`src/rtl/alu_pkg.sv`:
```
// Shared definitions for the execute stage: ALU op encodings, condition-code
// layout and the default datapath width / "no register" destination ID.
package alu_pkg;

    localparam int         DEFAULT_WIDTH = 64;
    localparam logic [3:0] DEFAULT_RNONE = 4'hF;

    typedef enum logic [1:0] {
        ALU_ADD = 2'b00,
        ALU_SUB = 2'b01,
        ALU_AND = 2'b10,
        ALU_XOR = 2'b11
    } alu_op_e;

    typedef struct packed {
        logic zf;
        logic sf;
        logic of;
    } cc_t;

    localparam cc_t CC_RESET = '{zf: 1'b1, sf: 1'b0, of: 1'b0};

    function automatic logic op_is_arith(input alu_op_e op);
        return (op == ALU_ADD) || (op == ALU_SUB);
    endfunction

endpackage

```
`src/rtl/alu_flags.sv`:
```
// Combinational ALU: computes the result and the candidate condition codes
// for one instruction; the register stage decides whether they are kept.
module alu_flags
    import alu_pkg::*;
#(
    parameter int WIDTH = DEFAULT_WIDTH
) (
    input  alu_op_e          op_i,
    input  logic [WIDTH-1:0] a_i,
    input  logic [WIDTH-1:0] b_i,
    output logic [WIDTH-1:0] result_o,
    output cc_t              cc_o
);

    logic             is_sub;
    logic [WIDTH-1:0] b_eff;
    logic [WIDTH-1:0] sum;
    logic             add_ovf;

    // SUB shares the adder as a + ~b + 1, so one overflow rule covers both:
    // overflow when the effective operands agree in sign but the sum does not.
    always_comb begin
        is_sub  = (op_i == ALU_SUB);
        b_eff   = is_sub ? ~b_i : b_i;
        sum     = a_i + b_eff + {{(WIDTH-1){1'b0}}, is_sub};
        add_ovf = (a_i[WIDTH-1] == b_eff[WIDTH-1]) && (sum[WIDTH-1] != a_i[WIDTH-1]);
    end

    always_comb begin
        result_o = '0;
        case (op_i)
            ALU_ADD,
            ALU_SUB: result_o = sum;
            ALU_AND: result_o = a_i & b_i;
            ALU_XOR: result_o = a_i ^ b_i;
            default: result_o = '0;
        endcase
    end

    always_comb begin
        cc_o    = '0;
        cc_o.zf = (result_o == '0);
        cc_o.sf = result_o[WIDTH-1];
        cc_o.of = op_is_arith(op_i) ? add_ovf : 1'b0;
    end

endmodule

```
`src/rtl/exec_stage_reg.sv`:
```
// Execute stage with its output register: ALU result, destination ID and
// condition codes, controlled by reset > stall > bubble > load priority.
module exec_stage_reg
    import alu_pkg::*;
#(
    parameter int         WIDTH = DEFAULT_WIDTH,
    parameter logic [3:0] RNONE = DEFAULT_RNONE
) (
    input  logic             clk,
    input  logic             rst,
    input  logic             in_valid,
    input  logic [1:0]       in_op,
    input  logic [WIDTH-1:0] in_a,
    input  logic [WIDTH-1:0] in_b,
    input  logic             in_set_cc,
    input  logic [3:0]       in_dst,
    input  logic             stall,
    input  logic             bubble,
    output logic             out_valid,
    output logic [WIDTH-1:0] out_result,
    output logic [3:0]       out_dst,
    output logic             cc_zf,
    output logic             cc_sf,
    output logic             cc_of
);

    logic [WIDTH-1:0] alu_result;
    cc_t              alu_cc;

    logic             valid_q,  valid_d;
    logic [WIDTH-1:0] result_q, result_d;
    logic [3:0]       dst_q,    dst_d;
    cc_t              cc_q,     cc_d;

    alu_flags #(
        .WIDTH (WIDTH)
    ) u_alu (
        .op_i     (alu_op_e'(in_op)),
        .a_i      (in_a),
        .b_i      (in_b),
        .result_o (alu_result),
        .cc_o     (alu_cc)
    );

    // Flags are only touched by an accepted valid instruction asking for them;
    // a bubble or an empty slot clears the payload but leaves the flags alone.
    always_comb begin
        valid_d  = valid_q;
        result_d = result_q;
        dst_d    = dst_q;
        cc_d     = cc_q;
        if (!stall) begin
            if (bubble || !in_valid) begin
                valid_d  = 1'b0;
                result_d = '0;
                dst_d    = RNONE;
            end else begin
                valid_d  = 1'b1;
                result_d = alu_result;
                dst_d    = in_dst;
                if (in_set_cc) begin
                    cc_d = alu_cc;
                end
            end
        end
    end

    always_ff @(posedge clk) begin
        if (rst) begin
            valid_q  <= 1'b0;
            result_q <= '0;
            dst_q    <= RNONE;
            cc_q     <= CC_RESET;
        end else begin
            valid_q  <= valid_d;
            result_q <= result_d;
            dst_q    <= dst_d;
            cc_q     <= cc_d;
        end
    end

    assign out_valid  = valid_q;
    assign out_result = result_q;
    assign out_dst    = dst_q;
    assign cc_zf      = cc_q.zf;
    assign cc_sf      = cc_q.sf;
    assign cc_of      = cc_q.of;

endmodule
```
`config.mk`:
```
export PLATFORM = ihp-sg13g2
export DESIGN_NAME = exec_stage_reg
export DESIGN_NICKNAME = d
export VERILOG_FILES = /design/src/rtl/alu_pkg.sv /design/src/rtl/alu_flags.sv /design/src/rtl/exec_stage_reg.sv
export SDC_FILE = /design/constraint.sdc
export NUM_CORES = 1
export LEC_CHECK = 0
export CAP_MARGIN = 15
export CELL_PAD_IN_SITES_DETAIL_PLACEMENT = 1
export CELL_PAD_IN_SITES_GLOBAL_PLACEMENT = 1
export CORE_MARGIN = 25
export CORE_UTILIZATION = 30
export CTS_CLUSTER_DIAMETER = 80
export DETAILED_ROUTE_END_ITERATION = 6
export DONT_BUFFER_PORTS = 1
export PLACE_DENSITY_LB_ADDON = 0.1
export SETUP_SLACK_MARGIN = 0.4
export SLEW_MARGIN = 30
export SYNTH_ARGS = -nofsm -noshare
export SYNTH_HDL_FRONTEND = slang
export SYNTH_SLANG_ARGS = --single-unit
```
`constraint.sdc`:
```
create_clock -name clk -period 3.55 [get_ports clk]
set_input_delay 0 -clock clk [delete_from_list [all_inputs] [get_ports clk]]
set_output_delay 0 -clock clk [all_outputs]
set_load 0.01 [all_outputs]
```
==> run_results.csv, run 1 <==
group,metric,value,unit
detailed_routing,drc,0,
grt,grt_pass1_vias,16100,
floorplanning,rows,77,
cells_and_area,register_area,3530,µm²
timing,hold_viol,1,
yosys,synth_seq_cells,72,
timing,slew_violations,0,
timing,fin_crit_sh,0.820,
power,vdd.ir_drop.worst,3.35,mV
power,p_int,0.00239,W
timing,drv_fanout,1,
clock_network,cts_root_buf,"buf_16",
power,combPwrFrac,0.389,
cells_and_area,mostFrequentLayoutCells,"248 x o21ai_1, 208 x nand2_1, 207 x nor2_1",
timing,finClkSkew,0,ns
timing,tightest_slew,0.457,ns
power,switching_share,0.317,
worst_setup_path,crit-reg2reg-launch,"out_result[14]",
cells_and_area,utilization,0.317,
worst_setup_path,rr_worst_depth,4,
power,seq_power_share,0.327,
clock_network,cts_buffers,17,
detailed_routing,drtAntennaViolNets,0,
cells_and_area,antennaDiodeCount,0,
worst_setup_path,crit_slowest_cell,"a221oi_1",
yosys,yosysWarnings,1,
grt,grt_max_degree,165,
cells_and_area,fin_nets,2536,
timing,holdWs,-0.00753,ns
worst_setup_path,crit_path_cell_trace,"nand2b_2 > buf_8 > buf_2 > buf_4 > buf_2 > and2_1 > a22oi_1 > o21ai_1 > a221oi_1 > a221oi_1 > nand3_1 > buf_4 > nor2_2 > o21ai_1 > buf_1 > a21o_1 > nand3b_1 > nand4_1 > buf_4 > or4_1 > nor4_2 > nand4_1 > o21ai_1",
power,cellPowerDensity,129,nW/µm²
cells_and_area,fillers,6694,
worst_setup_path,crit_end,"cc_zf",
worst_setup_path,path_max_fanout,94,
worst_setup_path,worst-path-stages,23,
detailed_routing,avgViaCountPerCell,6.73,
floorplanning,coreArea,85600,µm²
worst_setup_path,crit_buf_inv,7,
floorplanning,die_w,345,µm
floorplanning,die_h,345,µm
grt,overflow,0,
min_path,hp-class,"in2reg",
detailed_routing,wl,87100,µm
power,p_switching,0.00111,W
yosys,synth_flop_cell,"dfrbpq_1",
worst_setup_path,critPathMaxStageDelay,0.27,ns
placed_design,routabilityCongestion,0.505,
placed_design,port_buffers,0,
floorplanning,num_io_pins,212,
worst_setup_path,critPathLaunch,"in_op[1]",
worst_setup_path,worstSetupPathType,"in2reg",
clock_network,clk_latency,0.21,ns
placed_design,hpwlAfterDp,69800,µm
yosys,synth_seq_area_share,0.135,
worst_setup_path,arrival,2.99,ns
clock_network,clock-sinks,72,
worst_setup_path,start_kind,"input pin",
worst_setup_path,r2r_slack,2.63,ns
timing,finalSetupViolCount,0,
cells_and_area,multi_input_area,19300,µm²
outcome,outcome,"finished with violations",
detailed_routing,wl_per_cell,36.3,µm
clock_network,clk_path_buf_depth,2,
timing,fin_crit,2.91,ns
detailed_routing,drt_iter0_drc,805,
cells_and_area,syn_to_final_growth,3.90,%
yosys,synth_cell_types,38,
floorplanning,start_util,0.305,
timing,fin_tns_setup,0,ns
outcome,failed_checks,"negative hold slack, max-fanout violations",
detailed_routing,vias,16200,
grt,antenna_found_initial,0,
timing,rsz0062_at_grt,"true",
power,clkPwrFrac,0.284,
timing,max_freq,0.343,GHz
yosys,syn_area,26100,µm²
worst_setup_path,cp_top_family,"compound AO/OA/AOI/OAI gates",
yosys,syn_area_per_cell,11.2,µm²
floorplanning,tap_cells,0,
timing,slew_headroom,0.818,
clock_network,htreeDepth,4,
clock_network,clkSlewWorstSetupHoldPaths,0.02,ns
worst_setup_path,end_kind,"flop",
clock_network,tritoncts,"built",
cells_and_area,drive_gt1_frac,0.0558,
worst_setup_path,crit_required,3.63,ns
yosys,synth_cells,2326,
detailed_routing,firstDrtPassIters,5,
floorplanning,die_area,119000,µm²
cells_and_area,layout_commonest_cell,"o21ai_1",
grt,track_usage,0.0913,
power,p_leak,3530,nW
grt,grt_pass1_wl,125000,µm
worst_setup_path,r2r_end,"out_result[14]",
flow_run,cap_violations,0,
==> routing by layer <==
metal / track usage / wire length [µm] / up-vias
Metal1: - / - / 8137
Metal2: 0.236 / 49100 / 7754
Metal3: 0.137 / 36200 / 271
Metal4: 0.00179 / 1860 / 6
Metal5: 0 / 17 / -
==> kinds of logic after synthesis <==
| kind of cell | share of synthesized area |
|---|---|
| AO/OA/AOI/OAI | 0.247 |
| multiplexers | 0.0452 |
| XOR/XNOR | 0.102 |
| AND/OR/NAND/NOR | 0.339 |
| buffers and inverters | 0.132 |
| other | 0.000278 |
| flip-flops | 0.135 |
==> power by group through the flow <==
| stage | Combinational (W) | Sequential [W] | Clock, W |
|---|---|---|---|
| finish | 0.00136 | 0.00114 | 0.000995 |
| global route | 0.00151 | 0.00115 | 0.00104 |
| CTS | 0.00128 | 0.00115 | 0.00101 |
| detailed placement | 0.00124 | 0.00115 | 0 |
| global placement | 0.00123 | 0.00115 | 0 |
| floorplan | 0.00106 | 0.00114 | 0 |
==> cell usage after synthesis (51+ instances only) <==
cell type  instances  area (µm²)
o21ai_1          248        2250
nand3_1           94         853
nor3_1            90         816
nand2_1          211        1530
a22oi_1          121        1310
buf_1            180        1310
nand2b_1          77         699
a221oi_1          51         740
buf_2             66         599
inv_1             79         430
nor2_1           209        1520
dfrbpq_1          72        3530
a21oi_1          153        1390
nor2b_1           59         535
mux2_1            65        1180
and2_1            63         572
xnor2_1          147        2130
==> registers in the layout, summed over array words and instances (netlist names) <==
| name | cells |
|---|---|
| out_result | 64 |
| out_dst | 4 |
| cc_of | 1 |
| cc_sf | 1 |
| cc_zf | 1 |
| out_valid | 1 |
==> area by class of cell <==
| class | instances | share of cell area |
|---|---|---|
| inverters | 79 | 0.0159 |
| flip-flops and latches | 72 | 0.130 |
| multi-input cells | 1879 | 0.711 |
| clock inverters | 8 | 0.00161 |
| clock buffers | 17 | 0.0284 |
| tie cells | 72 | 0.0193 |
| repair buffers | 275 | 0.0936 |
==> stage by stage <==
stage                     hold WS (ns)  instance area, µm²  power, W  setup slack [ns]  instances
after floorplan                  0.141               26600   0.00221              1.02       2397
after detailed placement        0.0917               24800   0.00240          -0.00284       2253
after global routing            0.0641               27100   0.00370             0.273       2402
after global placement          0.0915               24800   0.00238            0.0319       2253
after CTS                       0.0109               26100   0.00344             0.400       2310
final                         -0.00753               27100   0.00350             0.638       2402
==> worst min path at each step <==
stage / from / end / slack (ns) / cells after the start
2_1_floorplan: in_dst[3] / out_dst[3] / 0.14 / 2
3_3_place_gp: rst / out_result[7] / 0.09 / 1
3_5_place_dp: rst / out_valid / 0.09 / 1
4_1_cts: in_a[63] / cc_of / 0.01 / 5
5_1_grt: bubble / out_dst[2] / 0.06 / 3
6_report: in_op[1] / cc_of / -0.008 / 3
==> worst min-delay path: cells and delay by family <==
family           cells  cell delay, ns
AND/OR/NAND/NOR      2            0.09
AO/OA/AOI/OAI        1            0.04
==> repair_timing <==
item                                   CTS  global route
pin swaps                                6            62
resized for setup                        1            61
setup buffers                           11            73
hold buffers                            21             0
endpoints found under the hold margin   72             0
setup endpoints to repair                1            14
Note: power is estimated with default switching activity, not from simulation.
==> inputs of run 2 (changes only) <==
- clock period: 3.55 -> 2.71 ns (I/O delays scaled with it)
==> run 2 against run 1 <==
Largest power group unchanged. Sequential power grew 32%. Critical endpoint unchanged. First-iteration DRC count grew 31%. The run ends with max-fanout violations, negative setup slack unresolved. Clock power grew 31%. Combinational power grew 65%. Critical path depth grew 10. Die area is the same. Cell area grew 15%. Routed wire length grew 5.3%. Total power grew 44%. Via count grew 8.4%.
==> run_results.csv, run 2 (same netlist as run 1, synthesis figures left out) <==
group,metric,value,unit
floorplanning,rows,77,
min_path,holdPathEnd,"cc_of",
grt,grt_use_metal4,0.00293,
cells_and_area,instances_no_fill,2790,
clock_network,htreeDepth,4,
worst_setup_path,rr_worst_depth,4,
timing,layout_setup_ws,-0.278,ns
worst_setup_path,path_max_fanout,164,
worst_setup_path,r2r_slack,1.77,ns
outcome,outcome,"finished with violations",
floorplanning,start_util,0.305,
worst_setup_path,cp_common_cell,"buf_1",
floorplanning,die_area,119000,µm²
worst_setup_path,critPathLaunch,"in_op[0]",
cells_and_area,syn_to_final_growth,19.4,%
timing,drv_fanout,4,
cells_and_area,register_area,3530,µm²
floorplanning,coreArea,85600,µm²
worst_setup_path,start_kind,"input pin",
floorplanning,num_io_pins,212,
clock_network,cts_root_buf,"buf_16",
detailed_routing,wl,91700,µm
timing,fin_crit,2.99,ns
worst_setup_path,crit_slowest_cell,"or4_1",
timing,tightest_slew,0.502,ns
cells_and_area,fillers,6698,
grt,antenna_found_initial,0,
grt,overflow,0,
flow_run,cap_violations,0,
placed_design,hpwlAfterDp,73500,µm
min_path,hp-start,"in_a[63]",
min_path,holdPathStages,5,
cells_and_area,fin_nets,2924,
clock_network,clk_latency,0.21,ns
grt,busiest_layer,"Metal2",
clock_network,clk_path_buf_depth,2,
cells_and_area,multi_input_area,19500,µm²
clock_network,cts_buffers,17,
floorplanning,die_w,345,µm
timing,slew_violations,0,
worst_setup_path,end_kind,"flop",
grt,gr-usage-metal3,0.146,
timing,fin_tns_setup,-1.39,ns
cells_and_area,drive_gt1_frac,0.100,
floorplanning,tap_cells,0,
cells_and_area,mostFrequentLayoutCells,"471 x buf_1, 248 x o21ai_1, 201 x nor2_1",
grt,grt_pass1_vias,17700,
detailed_routing,drt_iter0_drc,1056,
timing,rsz0062_at_grt,"true",
cells_and_area,layout_commonest_cell,"buf_1",
timing,finalSetupViolCount,10,
clock_network,tritoncts,"built",
outcome,failed_checks,"max-fanout violations, negative setup slack",
floorplanning,die_h,345,µm
detailed_routing,wl_per_cell,32.9,µm
grt,grt_pass1_wl,133000,µm
timing,hold_viol,0,
worst_setup_path,crit-reg2reg-launch,"out_result[39]",
power,vdd.ir_drop.worst,3.55,mV
worst_setup_path,worstSetupPathType,"in2reg",
power,cellPowerDensity,162,nW/µm²
timing,fin_crit_sh,1.10,
power,p_leak,3280,nW
detailed_routing,avgViaCountPerCell,6.28,
cells_and_area,antennaDiodeCount,0,
detailed_routing,vias,17500,
grt,track_usage,0.0967,
worst_setup_path,r2r_end,"out_result[39]",
timing,slew_headroom,0.800,
detailed_routing,drc,0,
clock_network,clock-sinks,72,
placed_design,port_buffers,0,
timing,finClkSkew,0,ns
placed_design,routabilityCongestion,0.515,
detailed_routing,firstDrtPassIters,5,
min_path,hp-class,"in2reg",
cells_and_area,largest_reg_flops,64,
detailed_routing,drtAntennaViolNets,0,
worst_setup_path,arrival,3.07,ns
cells_and_area,utilization,0.364,
clock_network,clkSlewWorstSetupHoldPaths,0.03,ns
timing,max_freq,0.335,GHz
grt,grt.metal2_usage,0.248,
worst_setup_path,critPathMaxStageDelay,0.19,ns
worst_setup_path,crit_required,2.80,ns
placed_design,post-place-cells,2626,
grt,grt_max_degree,165,
run 2: cell types whose count changed in the layout (fill, tap and decap cells not counted), sizes merged:
| cell | previous run | this run |
|---|---|---|
| dlygate4sd3 | 21 | 24 |
| buf | 271 | 656 |
run 2: how the worst max path moves through the flow:
| stage | end | cells past startpoint |
|---|---|---|
| 2_1_floorplan | cc_zf | 22 |
| 3_3_place_gp | cc_zf | 21 |
| 3_5_place_dp | cc_zf | 21 |
| 4_1_cts | cc_zf | 21 |
| 5_1_grt | cc_zf | 32 |
| 6_report | cc_zf | 33 |
run 2: timing repair:
item / 4_1_cts / 5_1_grt
cloned: 0 / 0
resized for setup: 89 / 83
setup buffers: 69 / 45
pin swaps: 77 / 92
hold endpoints to repair: 72 / 56
endpoints found under the setup margin: 38 / 53
hold buffers: 17 / 8
run 2: critical path, delay by kind of cell:
| family | cells | cell delay, ns |
|---|---|---|
| xor gates and xnor gates | 1 | 0.07 |
| buffers and inverters | 21 | 1.46 |
| muxes | 1 | 0.14 |
| AOI/OAI and AO/OA | 2 | 0.27 |
| and+or+nand+nor | 8 | 1.09 |
run 2: report_power, final:
part | switching, W | internal (W) | total [W]
clock | 0.000387 | 0.000912 | 0.00130
combinational | 0.00117 | 0.00108 | 0.00224
sequential | 0.0000252 | 0.00147 | 0.00150
run 2: layer usage:
metal,routed length (µm),share of wire
Metal5,0,0
Metal4,2600,0.028
Metal3,38500,0.42
Metal2,50700,0.55
run 2: layout make-up:
cell class	instances	share of cell area
Sequential cell	72	0.113
Inverter	79	0.0143
Multi-Input combinational cell	1879	0.625
Timing Repair Buffer	663	0.204
Clock buffer	17	0.0247
Tie cell	72	0.0168
Clock inverter	8	0.00140
run 2: metrics by stage:
| step | instance area, µm² | setup slack [ns] | hold slack [ns] | power [W] |
|---|---|---|---|---|
| 2_1_floorplan | 26600 | 0.210 | 0.141 | 0.00290 |
| 3_3_place_gp | 28100 | -0.755 | 0.0951 | 0.00342 |
| 3_5_place_dp | 28100 | -0.753 | 0.0964 | 0.00346 |
| 4_1_cts | 30100 | -0.346 | -0.152 | 0.00491 |
| 5_1_grt | 31200 | -0.644 | 0.0333 | 0.00534 |
| 6_report | 31200 | -0.278 | 0.0506 | 0.00504 |
==> inputs of run 3 (changes only) <==
==> constraint.sdc (replaced) <==
create_clock -name clk -period 2.71 [get_ports clk]
set_input_delay 0.1355 -clock clk [delete_from_list [all_inputs] [get_ports clk]]
set_output_delay 0.1355 -clock clk [all_outputs]
set_load 0.01 [all_outputs]
==> run 3 against run 2 <==
The flow finishes with violations (negative hold slack, max-fanout violations, negative setup slack). Cell count is 2.6% higher. Maximum frequency is 5.5% lower. Critical path depth is 8 lower. Non-clock buffer count is 73 higher. Sequential power hardly changed. Register-to-register slack better by 0.36 ns. Global-route usage is 0.20 points higher. Sequential share of layout area is 0.21 points lower. Worst hold slack worse by 0.066 ns. Clock skew stayed put. Routed wire length is 1.3% higher. Worst setup slack worse by 0.17 ns. Critical path type unchanged. Largest power group unchanged.
==> run_results.csv, run 3 (same netlist as run 1, synthesis figures left out) <==
group,metric,value,unit
outcome,outcome,"finished with violations",
outcome,failed_checks,"negative hold slack, max-fanout violations, negative setup slack",
timing,fin_crit,3.16,ns
grt,overflow,0,
flow_run,cap_violations,0,
worst_setup_path,start_kind,"input pin",
worst_setup_path,arrival,3.25,ns
cells_and_area,instances_no_fill,2863,
floorplanning,tap_cells,0,
floorplanning,coreArea,85600,µm²
detailed_routing,drc,0,
placed_design,post-place-cells,2681,
grt,antenna_found_initial,0,
worst_setup_path,crit_required,2.79,ns
detailed_routing,metal4_length,2560,µm
floorplanning,die_area,119000,µm²
min_path,holdPathStages,1,
worst_setup_path,end_kind,"flop",
detailed_routing,drt_iter0_drc,1086,
clock_network,cts_buffers,17,
timing,layout_setup_ws,-0.453,ns
clock_network,clock-sinks,72,
floorplanning,num_io_pins,212,
detailed_routing,drt-metal2-wl,51800,µm
detailed_routing,wl,92900,µm
clock_network,cts_root_buf,"buf_16",
grt,grt_pass1_wl,136000,µm
timing,fin_tns_setup,-3.46,ns
worst_setup_path,r2r_end,"out_result[60]",
timing,fin_crit_sh,1.17,
power,p_leak,3240,nW
timing,rsz0062_at_grt,"true",
cells_and_area,mostFrequentLayoutCells,"527 x buf_1, 248 x o21ai_1, 197 x nor2_1",
timing,hold_viol,30,
floorplanning,rows,77,
worst_setup_path,worstSetupPathType,"in2reg",
timing,tightest_slew,0.464,ns
worst_setup_path,r2r_slack,2.13,ns
worst_setup_path,crit-reg2reg-launch,"out_result[60]",
cells_and_area,largest_reg_flops,64,
placed_design,port_buffers,0,
timing,slew_violations,0,
cells_and_area,drive_gt1_frac,0.118,
placed_design,routabilityCongestion,0.518,
detailed_routing,avgViaCountPerCell,6.26,
min_path,hp-start,"rst",
detailed_routing,wl_per_cell,32.5,µm
timing,max_freq,0.316,GHz
cells_and_area,fillers,6691,
worst_setup_path,path_max_fanout,94,
clock_network,clk_path_buf_depth,2,
grt,track_usage,0.0987,
worst_setup_path,rr_worst_depth,3,
placed_design,hpwlAfterDp,74700,µm
power,cellPowerDensity,160,nW/µm²
floorplanning,die_h,345,µm
timing,finClkSkew,0,ns
timing,drv_fanout,1,
clock_network,htreeDepth,4,
grt,grt_max_degree,165,
floorplanning,die_w,345,µm
clock_network,clk_latency,0.21,ns
detailed_routing,vias,17900,
clock_network,tritoncts,"built",
floorplanning,start_util,0.305,
cells_and_area,layout_commonest_cell,"buf_1",
timing,holdWs,-0.0156,ns
cells_and_area,fin_nets,2997,
cells_and_area,syn_to_final_growth,21.7,%
min_path,hp-class,"in2reg",
timing,slew_headroom,0.815,
grt,grt_pass1_vias,18000,
detailed_routing,wl_metal3,38500,µm
detailed_routing,firstDrtPassIters,5,
clock_network,clkSlewWorstSetupHoldPaths,0.02,ns
power,vdd.ir_drop.worst,4.25,mV
detailed_routing,drtAntennaViolNets,0,
timing,finalSetupViolCount,19,
cells_and_area,antennaDiodeCount,0,
min_path,holdPathEnd,"out_result[41]",
## run 3: cell types whose count changed in the layout (fill, tap and decap cells not counted), sizes merged
| cell | change |
|---|---|
| buf | +94 |
| dlygate4sd3 | -21 |
## run 3: worst max-delay path by stage
stage	start	end
floorplan	in_op[0]	cc_zf
global placement	in_op[0]	cc_zf
detailed placement	in_op[0]	cc_zf
CTS	in_op[0]	cc_zf
global route	in_op[0]	cc_zf
finish	in_op[1]	cc_zf
## run 3: per-stage QoR
step	area [µm²]	power, W	setup WS (ns)	utilization
finish	31800	0.00509	-0.453	0.371
global route	31800	0.00538	-0.799	0.371
CTS	30700	0.00497	-0.499	0.358
detailed placement	28400	0.00348	-0.905	0.331
global placement	28400	0.00343	-0.795	0.331
floorplan	26700	0.00290	0.0777	-
## run 3: per-layer routing
| metal | share of wire | track usage |
|---|---|---|
| Metal4 | 0.028 | 0.00164 |
| Metal3 | 0.41 | 0.148 |
| Metal2 | 0.56 | 0.256 |
| Metal5 | 0.000054 | 0 |
## run 3: power by group
group	total (W)	switching (W)	internal, W
logic	0.00229	0.00118	0.00111
registers	0.00150	0.0000256	0.00147
clock network	0.00130	0.000384	0.000912
## run 3: cell type report
| class | instances | area (µm²) | share of cell area |
|---|---|---|---|
| repair buffers | 736 | 6850 | 0.216 |
| clock buffers | 17 | 771 | 0.0243 |
| clock inverters | 8 | 43.5 | 0.00137 |
| inverters | 79 | 441 | 0.0139 |
| multi-input cells | 1879 | 19600 | 0.617 |
| flip-flops and latches | 72 | 3530 | 0.111 |
| tie cells | 72 | 523 | 0.0165 |
## run 3: worst max-delay path, cell delays in order
cell and delay (ns):
nand2b_2 0.13, buf_8 0.10, buf_1 0.08, buf_8 0.08
buf_16 0.07, buf_16 0.07, nand4_1 0.06, nand3_1 0.18
a22oi_1 0.13, buf_2 0.13, nand4_1 0.11, nor2b_2 0.12
buf_8 0.09, and2_1 0.09, a221oi_1 0.22, buf_2 0.17
o21ai_1 0.09, buf_2 0.12, a21oi_2 0.12, o21ai_1 0.11
xnor2_1 0.12, a221oi_1 0.22, nand3_1 0.15, or4_1 0.22
o21ai_1 0.09
## run 3: timing repair
item                                    in CTS  in global routing
setup buffers                               87                 61
endpoints found under the setup margin      47                 57
pin swaps                                   72                 88
resized for setup                          119                114
hold buffers                                 3                  0
hold endpoints to repair                    23                  0
